`src/rtl/spi_reg_pkg.sv`:
```
// Shared constants for the SPI register bank: register addresses, STATUS bit
// positions and the coefficient handshake state encoding.
package spi_reg_pkg;

    localparam int ADDR_CTRL       = 8'h00;
    localparam int ADDR_SHIFT_BASE = 8'h01;
    localparam int ADDR_STATUS     = 8'h08;
    localparam int ADDR_MEAS_CNT   = 8'h09;
    localparam int ADDR_ID         = 8'h3F;

    localparam int STAT_BUSY    = 0;
    localparam int STAT_TIMEOUT = 1;
    localparam int STAT_OVERRUN = 2;
    localparam int STAT_BADADDR = 3;

    typedef enum logic [1:0] {
        ST_IDLE    = 2'd0,
        ST_RD_WAIT = 2'd1,
        ST_WR_WAIT = 2'd2
    } state_t;

endpackage

```
`src/rtl/reg_pulse_stretch.sv`:
```
// Retriggerable pulse generator: a trigger holds the output high for exactly
// PULSE_LEN cycles, restarting the count if it arrives while already high.
module reg_pulse_stretch #(
    parameter int PULSE_LEN = 2
) (
    input  logic clk,
    input  logic rst,
    input  logic trigger,
    output logic pulse
);

    localparam int CNT_W = $clog2(PULSE_LEN + 1);

    logic [CNT_W-1:0] cnt_q;

    always_ff @(posedge clk or posedge rst) begin
        if (rst) begin
            cnt_q <= '0;
        end else if (trigger) begin
            cnt_q <= CNT_W'(PULSE_LEN);
        end else if (cnt_q != '0) begin
            cnt_q <= cnt_q - 1'b1;
        end
    end

    assign pulse = (cnt_q != '0);

endmodule

```
`src/rtl/spi_reg_bank.sv`:
```
// SPI register decoder and configuration bank: control pulses, per-channel
// shifts, sticky status, measurement counter and handshaked coefficient access.
module spi_reg_bank
    import spi_reg_pkg::*;
#(
    parameter int ADDR_W      = 7,
    parameter int DATA_W      = 24,
    parameter int COEF_IDX_W  = 4,
    parameter int N_CH        = 2,
    parameter int SHIFT_W     = 5,
    parameter int PULSE_LEN   = 2,
    parameter int ACK_TIMEOUT = 15,
    parameter logic [DATA_W-1:0] DEVICE_ID = DATA_W'(24'hF0CCAB),
    localparam int CH_W = (N_CH > 1) ? $clog2(N_CH) : 1
) (
    input  logic                    clk,
    input  logic                    rst,
    input  logic [ADDR_W-1:0]       spi_addr,
    input  logic                    spi_addr_rdy,
    input  logic                    spi_rw,
    input  logic [DATA_W-1:0]       spi_data,
    input  logic                    spi_data_rdy,
    output logic [DATA_W-1:0]       spi_data_tx,
    output logic                    soft_rst,
    output logic                    fir_flush,
    output logic [CH_W-1:0]         coef_ch,
    output logic [COEF_IDX_W-1:0]   coef_idx,
    output logic [DATA_W-1:0]       coef_wdata,
    output logic                    coef_req,
    output logic                    coef_we,
    input  logic                    coef_ack,
    input  logic [DATA_W-1:0]       coef_rdata,
    output logic [N_CH*SHIFT_W-1:0] shift_out,
    input  logic                    meas_done
);

    localparam int TMR_W = $clog2(ACK_TIMEOUT + 1);

    if (1 + CH_W + COEF_IDX_W > ADDR_W) begin : g_cfg_check
        $error("spi_reg_bank: ADDR_W too narrow for channel and index fields");
    end

    state_t state_q, state_d;

    logic addr_rdy_q, addr_rdy_q2, data_rdy_q, data_rdy_q2;
    logic addr_edge, data_edge;
    logic [TMR_W-1:0] timer_q;
    logic [SHIFT_W-1:0] shift_q [N_CH];
    logic [3:0] err_q, err_set, err_clr;
    logic [DATA_W-1:0] meas_cnt_q;
    logic rd_pend_q;
    logic [ADDR_W-1:0] rd_addr_q;
    logic [DATA_W-1:0] rd_val;

    int addr_val, rd_addr_val;
    logic is_coef, ch_ok, reg_ok, idle;
    logic [CH_W-1:0] a_ch;
    logic [COEF_IDX_W-1:0] a_idx;
    logic rd_coef_start, wr_coef_start, rd_reg, wr_reg, wr_bad_coef;
    logic bad_evt, overrun_evt, timeout_evt;
    logic soft_trig, flush_trig, meas_clr;

    // The edge is taken from the registered copy, so it is acted on one cycle after sampling.
    always_ff @(posedge clk or posedge rst) begin
        if (rst) begin
            addr_rdy_q  <= 1'b0;
            addr_rdy_q2 <= 1'b0;
            data_rdy_q  <= 1'b0;
            data_rdy_q2 <= 1'b0;
        end else begin
            addr_rdy_q  <= spi_addr_rdy;
            addr_rdy_q2 <= addr_rdy_q;
            data_rdy_q  <= spi_data_rdy;
            data_rdy_q2 <= data_rdy_q;
        end
    end

    assign addr_edge = addr_rdy_q & ~addr_rdy_q2;
    assign data_edge = data_rdy_q & ~data_rdy_q2;

    assign addr_val = int'(spi_addr);
    assign is_coef  = spi_addr[ADDR_W-1];
    assign a_ch     = spi_addr[COEF_IDX_W +: CH_W];
    assign a_idx    = spi_addr[COEF_IDX_W-1:0];
    assign ch_ok    = int'(a_ch) < N_CH;
    assign idle     = (state_q == ST_IDLE);

    always_comb begin
        reg_ok = 1'b0;
        if (addr_val == ADDR_CTRL || addr_val == ADDR_STATUS ||
            addr_val == ADDR_MEAS_CNT || addr_val == ADDR_ID) begin
            reg_ok = 1'b1;
        end
        if (addr_val >= ADDR_SHIFT_BASE && addr_val < ADDR_SHIFT_BASE + N_CH) begin
            reg_ok = 1'b1;
        end
    end

    // A coefficient read to a missing channel goes through the register read path and returns 0.
    assign rd_coef_start = idle & addr_edge &  spi_rw &  is_coef & ch_ok;
    assign wr_coef_start = idle & data_edge & ~spi_rw &  is_coef & ch_ok;
    assign rd_reg        = idle & addr_edge &  spi_rw & ~(is_coef & ch_ok);
    assign wr_reg        = idle & data_edge & ~spi_rw & ~is_coef;
    assign wr_bad_coef   = idle & data_edge & ~spi_rw &  is_coef & ~ch_ok;

    assign bad_evt     = (rd_reg | wr_reg | wr_bad_coef) & ~(~is_coef & reg_ok);
    assign overrun_evt = ~idle & (addr_edge | data_edge);
    assign timeout_evt = ~idle & ~coef_ack & (timer_q == TMR_W'(ACK_TIMEOUT - 1));

    assign soft_trig  = wr_reg & (addr_val == ADDR_CTRL) & spi_data[0];
    assign flush_trig = wr_reg & (addr_val == ADDR_CTRL) & spi_data[1];
    assign meas_clr   = wr_reg & (addr_val == ADDR_MEAS_CNT);

    always_comb begin
        err_set               = '0;
        err_set[STAT_TIMEOUT] = timeout_evt;
        err_set[STAT_OVERRUN] = overrun_evt;
        err_set[STAT_BADADDR] = bad_evt;
        err_clr               = '0;
        if (wr_reg && addr_val == ADDR_STATUS) begin
            err_clr = {spi_data[3:1], 1'b0};
        end
    end

    always_ff @(posedge clk or posedge rst) begin
        if (rst) begin
            state_q <= ST_IDLE;
        end else begin
            state_q <= state_d;
        end
    end

    // Ack is checked before the timer, so an ack on the final cycle wins.
    always_comb begin
        state_d  = state_q;
        coef_req = 1'b0;
        coef_we  = 1'b0;
        unique case (state_q)
            ST_IDLE: begin
                if (rd_coef_start) begin
                    state_d = ST_RD_WAIT;
                end else if (wr_coef_start) begin
                    state_d = ST_WR_WAIT;
                end
            end
            ST_RD_WAIT, ST_WR_WAIT: begin
                coef_req = 1'b1;
                coef_we  = (state_q == ST_WR_WAIT);
                if (coef_ack || timeout_evt) begin
                    state_d = ST_IDLE;
                end
            end
            default: state_d = ST_IDLE;
        endcase
    end

    always_ff @(posedge clk or posedge rst) begin
        if (rst) begin
            timer_q <= '0;
        end else if (idle) begin
            timer_q <= '0;
        end else begin
            timer_q <= timer_q + 1'b1;
        end
    end

    assign rd_addr_val = int'(rd_addr_q);

    always_comb begin
        rd_val = '0;
        if (rd_addr_val == ADDR_STATUS) begin
            rd_val[3:0] = err_q | {3'b000, ~idle};
        end else if (rd_addr_val == ADDR_MEAS_CNT) begin
            rd_val = meas_cnt_q;
        end else if (rd_addr_val == ADDR_ID) begin
            rd_val = DEVICE_ID;
        end
        for (int c = 0; c < N_CH; c++) begin
            if (rd_addr_val == ADDR_SHIFT_BASE + c) begin
                rd_val[SHIFT_W-1:0] = shift_q[c];
            end
        end
    end

    always_ff @(posedge clk or posedge rst) begin
        if (rst) begin
            spi_data_tx <= '0;
            rd_pend_q   <= 1'b0;
            rd_addr_q   <= '0;
            coef_ch     <= '0;
            coef_idx    <= '0;
            coef_wdata  <= '0;
            err_q       <= '0;
            meas_cnt_q  <= '0;
            for (int c = 0; c < N_CH; c++) begin
                shift_q[c] <= '0;
            end
        end else begin
            rd_pend_q <= rd_reg;
            if (rd_reg) begin
                rd_addr_q <= spi_addr;
            end
            if (rd_pend_q) begin
                spi_data_tx <= rd_val;
            end else if (state_q == ST_RD_WAIT && coef_ack) begin
                spi_data_tx <= coef_rdata;
            end else if (state_q == ST_RD_WAIT && timeout_evt) begin
                spi_data_tx <= '0;
            end
            if (rd_coef_start || wr_coef_start) begin
                coef_ch  <= a_ch;
                coef_idx <= a_idx;
            end
            if (wr_coef_start) begin
                coef_wdata <= spi_data;
            end
            for (int c = 0; c < N_CH; c++) begin
                if (wr_reg && addr_val == ADDR_SHIFT_BASE + c) begin
                    shift_q[c] <= spi_data[SHIFT_W-1:0];
                end
            end
            err_q <= (err_q & ~err_clr) | err_set;
            if (meas_clr) begin
                meas_cnt_q <= meas_done ? DATA_W'(1) : '0;
            end else if (meas_done && meas_cnt_q != '1) begin
                meas_cnt_q <= meas_cnt_q + 1'b1;
            end
        end
    end

    for (genvar c = 0; c < N_CH; c++) begin : g_shift_out
        assign shift_out[c*SHIFT_W +: SHIFT_W] = shift_q[c];
    end

    reg_pulse_stretch #(.PULSE_LEN(PULSE_LEN)) u_soft_rst (
        .clk     (clk),
        .rst     (rst),
        .trigger (soft_trig),
        .pulse   (soft_rst)
    );

    reg_pulse_stretch #(.PULSE_LEN(PULSE_LEN)) u_fir_flush (
        .clk     (clk),
        .rst     (rst),
        .trigger (flush_trig),
        .pulse   (fir_flush)
    );

endmodule

```
`config.mk`:
```
export PLATFORM = asap7
export DESIGN_NAME = spi_reg_bank
export DESIGN_NICKNAME = d
export VERILOG_FILES = /design/src/rtl/spi_reg_pkg.sv /design/src/rtl/reg_pulse_stretch.sv /design/src/rtl/spi_reg_bank.sv
export SDC_FILE = /design/constraint.sdc
export NUM_CORES = 1
export LEC_CHECK = 0
export BUFFER_PORTS_ARGS = -buffer_cell BUFx2_ASAP7_75t_R
export CAP_MARGIN = 20
export CORE_UTILIZATION = 40
export CORNER = BC
export CTS_CLUSTER_DIAMETER = 8
export DETAILED_ROUTE_END_ITERATION = 7
export GPL_TIMING_DRIVEN = 0
export HOLD_SLACK_MARGIN = 2.0
export MAX_ROUTING_LAYER = M5
export PLACE_DENSITY = 0.59
export SYNTH_ARGS = -nofsm -noshare
export SYNTH_HDL_FRONTEND = slang
export SYNTH_HIERARCHICAL = 1
export SYNTH_MINIMUM_KEEP_SIZE = 0
export SYNTH_SLANG_ARGS = --single-unit
```
`constraint.sdc`:
```
# times in ps, capacitances in fF
create_clock -name clk -period 375 [get_ports clk]
set_clock_uncertainty 20 [all_clocks]
set_input_delay 75 -clock clk [delete_from_list [all_inputs] [get_ports clk]]
set_output_delay 75 -clock clk [all_outputs]
set_load 3 [all_outputs]
```
==> summary.md, run 1 <==
| Metric | Value |
|---|---|
| Outcome | `completed` |
| R2r setup slk | `95 ps` |
| Sw frac | `35.43%` |
| # rows | `53` |
| Mapped Area | `83.41 µm²` |
| Switch Pwr | `465.2 µW` |
| Leak | `51.12 nW` |
| Post-route DRC | `0` |
| Worst EP required | `approximately 400 ps` |
| Power Density | `about 13000 nW/µm²` |
| FFs w/ async S/R, synth | `100.0%` |
| Yosys cell types | `42` |
| Antenna diodes | `0` |
| Minimum clock period | `279.8 ps` |
| Largest net degree at the start of global routing | `42` |
| Pint | `847.6 µW` |
| Crit path arrival time | `around 300 ps` |
| Pre-CTS WS | `100.9 ps` |
| RSZ-0062 raised after global routing | `false` |
| CP Max Fanout | `10` |
| Clk pwr share | `20.0%` |
| Num CTS Buffers | `9` |
| Avg WL per Cell | `2.104 µm` |
| Placed Cells incl. Taps | `916` |
| Crit share post-route | `between 70% and 80%` |
| ANT nets after route | `0` |
| Chip height | `16.44 µm` |
| Die W | `16.44 µm` |
| Grt M3 use | `between 10% and 20%` |
| Final setup viols | `0` |
| Max cap viols | `0` |
| Syn Inst Count | `~570` |
| Port Buffer Count | `127` |
| Clock buffer depth | `2` |
| Comb power frac | `36.3%` |
| Nature of the critical path startpoint | `register` |
| Routability cong. | `0.6005` |
| Drt pass-1 iters | `3` |
| Layout cell share with drive strength beyond 1 | `36.79%` |
| Worst r2r src | `meas_cnt_q[0]` |
| Area of the multi-input gates | `34.09 µm²` |
| Final Net Count | `around 890` |
| Global-route wire length before repair | `3048 µm` |
| Worst Path Buf+Inv | `1` |
| GRT M4 Usage | `2.222%` |
| Slew Viols, Final | `0` |
| CTS tree | `done` |
| H-tree depth | `3` |
| All-layer global routing usage | `11.69%` |
| Detailed placer's ending HPWL | `1514 µm` |
| Final Instance Count excl. Fillers | `935` |
| Wirelength, routed | `~2000 µm` |
| Area Overhead vs Synth | `24.00%` |
| Critical Path Sink Type | `register` |
| Worst path slowest cell | `DFFASRHQNx1` |
| CP cell instances | `OR5x2 > OR5x1 > BUFx6f > OAI21x1 > OR3x2 > AND3x2` |
| Worst-path clk slew | `27 ps` |
| Post-CTS setup buffer count | `0` |
| Core ar. | `205.5 µm²` |
| Worst slew margin | `between 60% and 70%` |
| Die area | `270.3 µm²` |
| Cell taking the most area after synthesis | `DFFASRHQNx1` |
| Seq pwr share | `between 40% and 50%` |
| Skew-Pair Late Insertion Delay | `approximately 52 ps` |
| Vias | `6209` |
| Initial Util | `between 40% and 50%` |
| CP peak stage delay | `60 ps` |
| Hold_sp | `coef_rdata[1]` |
| CP top delay family | `simple AND/OR/NAND/NOR gates` |
| Post-route setup slack | `roughly 95 ps` |
| Critical Path Source | `meas_cnt_q[0]` |
| Post-synthesis sequential area ratio | `50.90%` |
| Top Ports | `roughly 130` |
| YS warnings | `34` |
| Vias in the first global route | `a little under 6000` |
| Worst vdd ir | `3.127 mV` |
| Most numerous cell in the Yosys netlist | `DFFASRHQNx1` |
| Register area | `42.46 µm²` |
| Dominant synthesized flop cell | `DFFASRHQNx1` |
| Synth top area share | `50.90%` |
| Worst Hold Class | `input pin to register` |
| Initial DRC count | `211` |
| Synth Register Bits | `112` |
| Avg Inst Size Synth | `0.1458 µm²` |
| Top Usage Layer GRT | `M2` |
| Hold Vio Cnt, Final | `0` |
| Vias/cell | `6.641` |
| Synth cell count leaders | `DFFASRHQNx1, INVx1, OA21x2` |
| Critical path type | `register to register` |
| CTS Root Cell | `BUFx4` |
| FMAX | `3.574 GHz` |
| GRT M2 Usage | `20.54%` |
| Slew at the pin closest to its max-slew limit | `120.2 ps` |
| GR Overflow Total | `0` |
| Main area contributors after synthesis | `DFFASRHQNx1, OA21x2, INVx1` |
| Setup TNS Final | `0 ps` |
| Fillers | `1103` |
| # clock sinks | `roughly 110` |
==> flip-flops by register name (all words and copies together) (netlist names) <==
register           flops
coef_wdata            24
spi_data_tx           24
coef_ch                1
addr_rdy_q2            1
state_q                2
u_soft_rst/cnt_q       2
u_fir_flush/cnt_q      2
timer_q                4
rd_pend_q              1
addr_rdy_q             1
coef_idx               4
data_rdy_q2            1
err_q                  3
data_rdy_q             1
meas_cnt_q            24
rd_addr_q              7
shift_out             10
==> path summary, 6_finish.rpt <==
check | end | cells after the start
max reg2reg | meas_cnt_q[7] | 6
max | meas_cnt_q[7] | 6
min in group asynchronous | u_fir_flush/cnt_q[0] | 3
min reg2reg | addr_rdy_q2 | 1
min | spi_data_tx[1] | 3
max in group asynchronous | meas_cnt_q[12] | 5
==> worst min-delay path, delay by kind of cell <==
family	cells	cell delay [ps]
AOI/OAI and AO/OA	2	13
buffers and inverters	1	11
==> per-stage QoR <==
step	util (%)	instance area (µm²)	total power, mW	hold slack, ps
6_report	50.32	103.4	1.313	11.67
3_3_place_gp	48.91	100.5	1.058	15.39
4_1_cts	50.32	103.4	1.319	10.25
5_1_grt	50.32	103.4	1.359	8.411
2_1_floorplan	-	88.18	0.9428	14.40
3_5_place_dp	49.23	101.2	1.062	18.42
==> cell usage in the layout, fill, tap and decap left out, types with 3 or more instances in the layout <==
master / instances
INVx5: 3
INVx1: 99
OR4x1: 14
OR3x1: 23
AND3x1: 8
AND2x2: 28
AND3x2: 5
XOR2x2: 4
NAND2x1: 35
XNOR2x2: 5
DFFASRHQNx1: 112
AO222x2: 4
OAI21x1: 26
OR2x2: 5
AND4x1: 4
OR5x1: 7
NOR2x1: 9
OA21x2: 49
BUFx4: 9
OA211x2: 16
TIEHIx1: 112
AOI21x1: 6
AO21x1: 40
AO32x1: 8
INVx2: 5
AO221x1: 10
BUFx2: 156
==> per-layer routing <==
| metal | part of all wire, % | routed length [µm] |
|---|---|---|
| M7 | 0 | 0 |
| M6 | 0 | 0 |
| M5 | 3.3 | 64 |
| M4 | 7.3 | 144 |
| M3 | 50 | 979 |
| M2 | 40 | 779 |
==> layout make-up <==
| class | count | area share (%) |
|---|---|---|
| Sequential cell | 112 | 41.05 |
| Multi-Input combinational cell | 325 | 32.96 |
| Timing Repair Buffer | 132 | 9.783 |
| Tie cell | 112 | 4.736 |
| Inverter | 104 | 4.469 |
| Tap cell | 106 | 2.988 |
| Buffer | 28 | 2.058 |
| Clock buffer | 11 | 1.283 |
| Clock inverter | 5 | 0.6766 |
==> power groups by stage <==
stage	logic (mW)	registers [mW]	clock network, mW
after global placement	0.468	0.590	0
after floorplan	0.364	0.579	0
final	0.476	0.574	0.263
after detailed placement	0.476	0.586	0
after CTS	0.478	0.574	0.267
after global routing	0.497	0.580	0.281
==> logic make-up (layout without fill, tap and decap cells) <==
kind of cell,after synthesis,after routing,share of synthesized area [%]
buffers and inverters,132,280,8.076
other,3,112,0.1573
AND/OR/NAND/NOR,147,147,16.61
AO/OA/AOI/OAI,168,168,22.32
XOR/XNOR,10,10,1.940
flip-flops,112,112,50.90
==> what timing repair did <==
item                                   CTS  global route
hold buffers                             3             0
setup endpoints to repair                0             0
endpoints found under the hold margin    6             0
gates resized for setup                  0             0
Note: power is estimated with default switching activity, not from simulation.
==> run 2, diff against run 1 <==
Settings changed: PLACE_DENSITY 0.59 to 0.62.
Clock period 375 ps to 249 ps, I/O delays scaled along.
==> summary.md, run 2 (synthesis gave the netlist of run 1 again) <==
| Metric | Value |
|---|---|
| Wirelength, routed | `1948 µm (-0.97%)` |
| All-layer global routing usage | `11.53% (-0.17 points)` |
| Vias | `6662 (+7.3%)` |
| CTS tree | `done` |
| Chip height | `16.44 µm (unchanged)` |
| Largest net degree at the start of global routing | `42 (unchanged)` |
| Hold Vio Cnt, Final | `0 (unchanged)` |
| ANT nets after route | `0 (unchanged)` |
| Most frequent cells in the layout | `BUFx2, DFFASRHQNx1, TIEHIx1` |
| Top Ports | `129 (unchanged)` |
| Clock buffer depth | `2 (unchanged)` |
| Final instance area | `111.1 µm² (+7.5%)` |
| Worst EP required | `266 ps (-129 ps)` |
| CTS Root Cell | `BUFx4` |
| Power, Total | `2.062 mW (+57%)` |
| M4 routed wirelength | `204 µm (+42%)` |
| Critical path type | `register to register` |
| Die area | `270.3 µm² (unchanged)` |
| Area Overhead vs Synth | `33.25%` |
| Global-route wire length before repair | `3072 µm (+0.79%)` |
| Worst Hold Class | `input pin to register` |
| Slew at the pin closest to its max-slew limit | `110.1 ps (-10.12 ps)` |
| R2r setup slk | `1 ps (-94 ps)` |
| FMAX | `4.039 GHz (+13%)` |
| Die W | `16.44 µm (unchanged)` |
| Initial DRC count | `172 (-18%)` |
| Final Instance Count excl. Fillers | `1038 (+11%)` |
| CP Max Fanout | `8 (-2)` |
| Hold_sp | `coef_rdata[9]` |
| Avg WL per Cell | `1.877 µm (-11%)` |
| M3 Routed Length | `913 µm (-6.7%)` |
| Outcome | `completed` |
| Max cap viols | `0 (unchanged)` |
| # rows | `53 (unchanged)` |
| Drt pass-1 iters | `4 (+1)` |
| Vias in the first global route | `6204 (+4.0%)` |
| Final setup viols | `0 (unchanged)` |
| GR Overflow Total | `0 (unchanged)` |
| Critical Path Sink Type | `register` |
| Antenna diodes | `0 (unchanged)` |
| Leak | `56.46 nW (+10%)` |
| Core ar. | `205.5 µm² (unchanged)` |
| Routability cong. | `0.6250 (+4.1%)` |
| Worst vdd ir | `4.345 mV (+39%)` |
| Detailed placer's ending HPWL | `1456 µm (-3.8%)` |
| Hold depth | `3 (unchanged)` |
| R2R cell count | `6 (unchanged)` |
| Skew-Pair Late Insertion Delay | `52 ps (about the same)` |
| Nature of the critical path startpoint | `register` |
| WL M2 | `762 µm (-2.2%)` |
| H-tree depth | `3 (unchanged)` |
| Layout cell share with drive strength beyond 1 | `44.10% (+7.3 points)` |
| Power Density | `18550 nW/µm² (+46%)` |
| End of the worst hold path | `spi_data_tx[9]` |
| Largest regs | `coef_wdata: 24 flops, meas_cnt_q: 24 flops, spi_data_tx: 24 flops` |
| Worst r2r src | `meas_cnt_q[6]` |
| Fillers | `1038 (-5.9%)` |
| Worst slew margin | `65.61% (+3.2 points)` |
| Crit share post-route | `99.42% (+25 points)` |
| Commonest non-fill, non-tap cell in the layout | `BUFx2` |
| Final Net Count | `989 (+12%)` |
| Post-route DRC | `0 (unchanged)` |
| Slew Viols, Final | `0 (unchanged)` |
| Initial Util | `40.58% (unchanged)` |
| Crit path arrival time | `264 ps (-35 ps)` |
| Min Hold Slack | `4.685 ps (-6.986 ps)` |
| Placed Area | `101.2 µm² (unchanged)` |
| RSZ-0062 raised after global routing | `true` |
| Vias/cell | `6.418 (-3.4%)` |
| Num CTS Buffers | `9 (unchanged)` |
| RR Endpoint | `meas_cnt_q[20]` |
| Worst-path clk slew | `26 ps (about the same)` |
| # clock sinks | `112 (unchanged)` |
| Setup TNS Final | `0 ps (unchanged)` |
| Placed Cells incl. Taps | `916 (unchanged)` |
| Port Buffer Count | `127 (unchanged)` |
| Minimum clock period | `247.6 ps (-32.23 ps)` |
[run 2: stage by stage]
stage	worst slack (ps)	util (%)
final	1.433	54.07
after global routing	-1.048	54.07
after CTS	0.3689	53.48
after detailed placement	-18.68	49.23
after global placement	-18.81	48.91
after floorplan	-1.272	-
[run 2: layer usage]
layer | up-vias | GRT usage (%) | share of wire [%]
M1 | 2528 | - | -
M2 | 3638 | 21.23 | 39
M3 | 426 | 16.81 | 47
M4 | 70 | 2.855 | 10
M5 | 0 | 2.777 | 3.5
M6 | 0 | - | 0
M7 | - | - | 0
[run 2: critical path: stages, from the launching register on]
cell,delay [ps]
DFFASRHQNx1,51
OR3x1,33
OR5x1,40
OR4x1,27
BUFx3,20
OR3x1,26
AOI21x1,11
[run 2: worst max path at each step]
stage                              start              to  slack (ps)  cells after the start
after global placement     meas_cnt_q[0]   meas_cnt_q[7]         -19                      6
final                      meas_cnt_q[6]  meas_cnt_q[20]           1                      6
after floorplan            meas_cnt_q[0]   meas_cnt_q[7]          -1                      6
after global routing       meas_cnt_q[1]  meas_cnt_q[20]          -1                      6
after CTS                 meas_cnt_q[11]  meas_cnt_q[23]         0.4                      6
after detailed placement   meas_cnt_q[0]   meas_cnt_q[7]         -19                      6
[run 2: final cells by class]
type                            instances  area [µm²]  share of cell area [%]
Clock inverter                          5      0.4374                  0.3935
Tap cell                              106       3.091                   2.781
Tie cell                              112       4.899                   4.408
Inverter                              104       4.636                   4.172
Timing Repair Buffer                  235       17.92                   16.12
Clock buffer                           11       1.385                   1.246
Sequential cell                       112       42.46                   38.20
Buffer                                 28       2.158                   1.941
Multi-Input combinational cell        325       34.16                   30.74
[run 2: what timing repair did]
action                                  4_1_cts  5_1_grt
pin swaps                                     3        2
setup buffers                                11        4
endpoints found under the setup margin       32       24
hold buffers                                 80       11
resized for setup                             2        4
endpoints found under the hold margin        76       11
[run 2: where the power goes]
part,switching [mW],internal [mW]
Sequential,0.0826,0.760
Clock,0.236,0.155
Combinational,0.395,0.433
Total,0.714,1.35
==> run 3, diff against run 2 <==
Settings changed: RECOVER_POWER from default to 100.
==> summary.md, run 3 (synthesis gave the netlist of run 1 again) <==
| Metric | Value |
|---|---|
| Core ar. | `205.5 µm² (unchanged)` |
| Final Instance Count excl. Fillers | `1038 (unchanged)` |
| CTS tree | `done` |
| ANT nets after route | `0 (unchanged)` |
| Drt pass-1 iters | `4 (unchanged)` |
| Worst path slowest cell | `DFFASRHQNx1` |
| Crit share post-route | `99.49% (about the same)` |
| WL M2 | `766 µm (+0.52%)` |
| Num CTS Buffers | `9 (unchanged)` |
| Power Density | `18590 nW/µm² (+0.21%)` |
| Largest net degree at the start of global routing | `42 (unchanged)` |
| Chip height | `16.44 µm (unchanged)` |
| Worst vdd ir | `4.348 mV (about the same)` |
| Avg WL per Cell | `1.878 µm (about the same)` |
| Worst-path clk slew | `25 ps (about the same)` |
| Final Net Count | `989 (unchanged)` |
| All-layer global routing usage | `11.53% (unchanged)` |
| CTS Root Cell | `BUFx4` |
| Pre-CTS WS | `-18.68 ps (unchanged)` |
| Worst Hold Class | `input pin to register` |
| Vias in the first global route | `6204 (unchanged)` |
| M3 Routed Length | `915 µm (+0.22%)` |
| Placed Cells incl. Taps | `916 (unchanged)` |
| Minimum clock period | `247.7 ps (+0.1653 ps)` |
| Leak | `56.09 nW (-0.65%)` |
| Worst Path Buf+Inv | `1 (unchanged)` |
| Post-route DRC | `0 (unchanged)` |
| Most frequent cells in the layout | `BUFx2, DFFASRHQNx1, TIEHIx1` |
| Hold Vio Cnt, Final | `0 (unchanged)` |
| Die area | `270.3 µm² (unchanged)` |
| CP top delay family | `simple AND/OR/NAND/NOR gates` |
| Die W | `16.44 µm (unchanged)` |
| Commonest non-fill, non-tap cell in the layout | `BUFx2` |
| Clock buffer depth | `2 (unchanged)` |
| GR Overflow Total | `0 (unchanged)` |
| CP Max Fanout | `8 (unchanged)` |
| Post-route setup slack | `1.268 ps (-0.1653 ps)` |
| Fillers | `1040 (+0.19%)` |
| Slew at the pin closest to its max-slew limit | `203.3 ps (+93.20 ps)` |
| H-tree depth | `3 (unchanged)` |
| Skew-Pair Late Insertion Delay | `52 ps (about the same)` |
| Port Buffer Count | `127 (unchanged)` |
| Cell mode on critical path | `OR3x1` |
| Final setup viols | `0 (unchanged)` |
| Detailed placer's ending HPWL | `1456 µm (unchanged)` |
| Routability cong. | `0.6250 (unchanged)` |
| Outcome | `completed` |
| Slew Viols, Final | `0 (unchanged)` |
| Setup TNS Final | `0 ps (unchanged)` |
| Initial DRC count | `162 (-5.8%)` |
| CP cell instances | `OR3x1 > OR5x1 > OR4x1 > BUFx3 > OR3x1 > AOI21x1` |
| Area of the multi-input gates | `34.16 µm² (unchanged)` |
| Vias | `6628 (-0.51%)` |
| Worst EP required | `266 ps (about the same)` |
| Wirelength, routed | `1949 µm (about the same)` |
| RSZ-0062 raised after global routing | `true` |
| Crit path arrival time | `265 ps (about the same)` |
| Placed Area | `101.2 µm² (unchanged)` |
| Area Overhead vs Synth | `32.91%` |
| Critical path type | `register to register` |
| Critical Path Sink Type | `register` |
| Nature of the critical path startpoint | `register` |
| Max cap viols | `0 (unchanged)` |
| CP peak stage delay | `51 ps (about the same)` |
| Top Ports | `129 (unchanged)` |
| # rows | `53 (unchanged)` |
| Register area | `42.46 µm² (unchanged)` |
| Final instance area | `110.9 µm² (-0.25%)` |
| Global-route wire length before repair | `3072 µm (unchanged)` |
| Vias/cell | `6.385 (-0.51%)` |
| Worst slew margin | `36.48% (-29 points)` |
| FMAX | `4.037 GHz (about the same)` |
| Largest regs | `coef_wdata: 24 flops, meas_cnt_q: 24 flops, spi_data_tx: 24 flops` |
| M4 routed wirelength | `199 µm (-2.5%)` |
| Core Util, Final | `53.94% (-0.13 points)` |
| # clock sinks | `112 (unchanged)` |
| Initial Util | `40.58% (unchanged)` |
| Antenna diodes | `0 (unchanged)` |
| Layout cell share with drive strength beyond 1 | `43.78% (-0.32 points)` |
-- run 3: cell count changes in the layout (fill, tap and decap cells not counted) --
cell	delta
INVx1	+3
INVx2	-3
BUFx16f	-1
BUFx3	+1
-- run 3: path summary, 6_finish.rpt --
check                      cells past startpoint                   to          start  slack, ps
max                                            6       meas_cnt_q[20]  meas_cnt_q[6]          1
min                                            4       spi_data_tx[3]  coef_rdata[3]          5
max reg2reg                                    6       meas_cnt_q[20]  meas_cnt_q[6]          1
min reg2reg                                    1          addr_rdy_q2     addr_rdy_q         16
max in group asynchronous                      6        meas_cnt_q[7]            rst         19
min in group asynchronous                      5  u_soft_rst/cnt_q[0]            rst         11
-- run 3: worst register-to-register path, stage by stage (launching register included) --
cell and delay (ps):
DFFASRHQNx1 51, OR3x1 34, OR5x1 41, OR4x1 28, BUFx3 20, OR3x1 28, AOI21x1 11
-- run 3: repair_timing --
| item | CTS | global route |
|---|---|---|
| setup buffers | 11 | 4 |
| pin swaps | 3 | 2 |
| hold buffers | 80 | 11 |
| endpoints found under the hold margin | 76 | 11 |
| gates cloned | 0 | 0 |
| setup endpoints to repair | 32 | 24 |
| resized for setup | 2 | 4 |
-- run 3: area by class of cell --
| type | instances | share of cell area [%] |
|---|---|---|
| clock buffer | 11 | 1.249 |
| sequential | 112 | 38.30 |
| buffer | 28 | 1.946 |
| multi-input combinational | 325 | 30.81 |
| clock inverter | 5 | 0.3945 |
| tap | 106 | 2.788 |
| inverter | 104 | 4.143 |
| tie | 112 | 4.419 |
| timing repair buffer | 235 | 15.95 |
-- run 3: report_power, final --
group / internal, mW / switching (mW)
Clock: 0.155 / 0.236
Sequential: 0.760 / 0.0826
Combinational: 0.432 / 0.395
Total: 1.35 / 0.714
-- run 3: stage by stage --
| stage | hold WS [ps] | power, mW |
|---|---|---|
| 6_report | 4.678 | 2.061 |
| 5_1_grt | 2.117 | 2.128 |
| 4_1_cts | 2.595 | 2.046 |
| 3_5_place_dp | 17.17 | 1.598 |
| 3_3_place_gp | 16.16 | 1.588 |
| 2_1_floorplan | 14.40 | 1.417 |
-- run 3: per-layer routing --
layer  track usage, %  share of wire [%]
M4              2.855                 10
M3              16.81                 47
M5              2.777                3.5
M2              21.23                 39
M7                  -                  0
M6                  -                  0
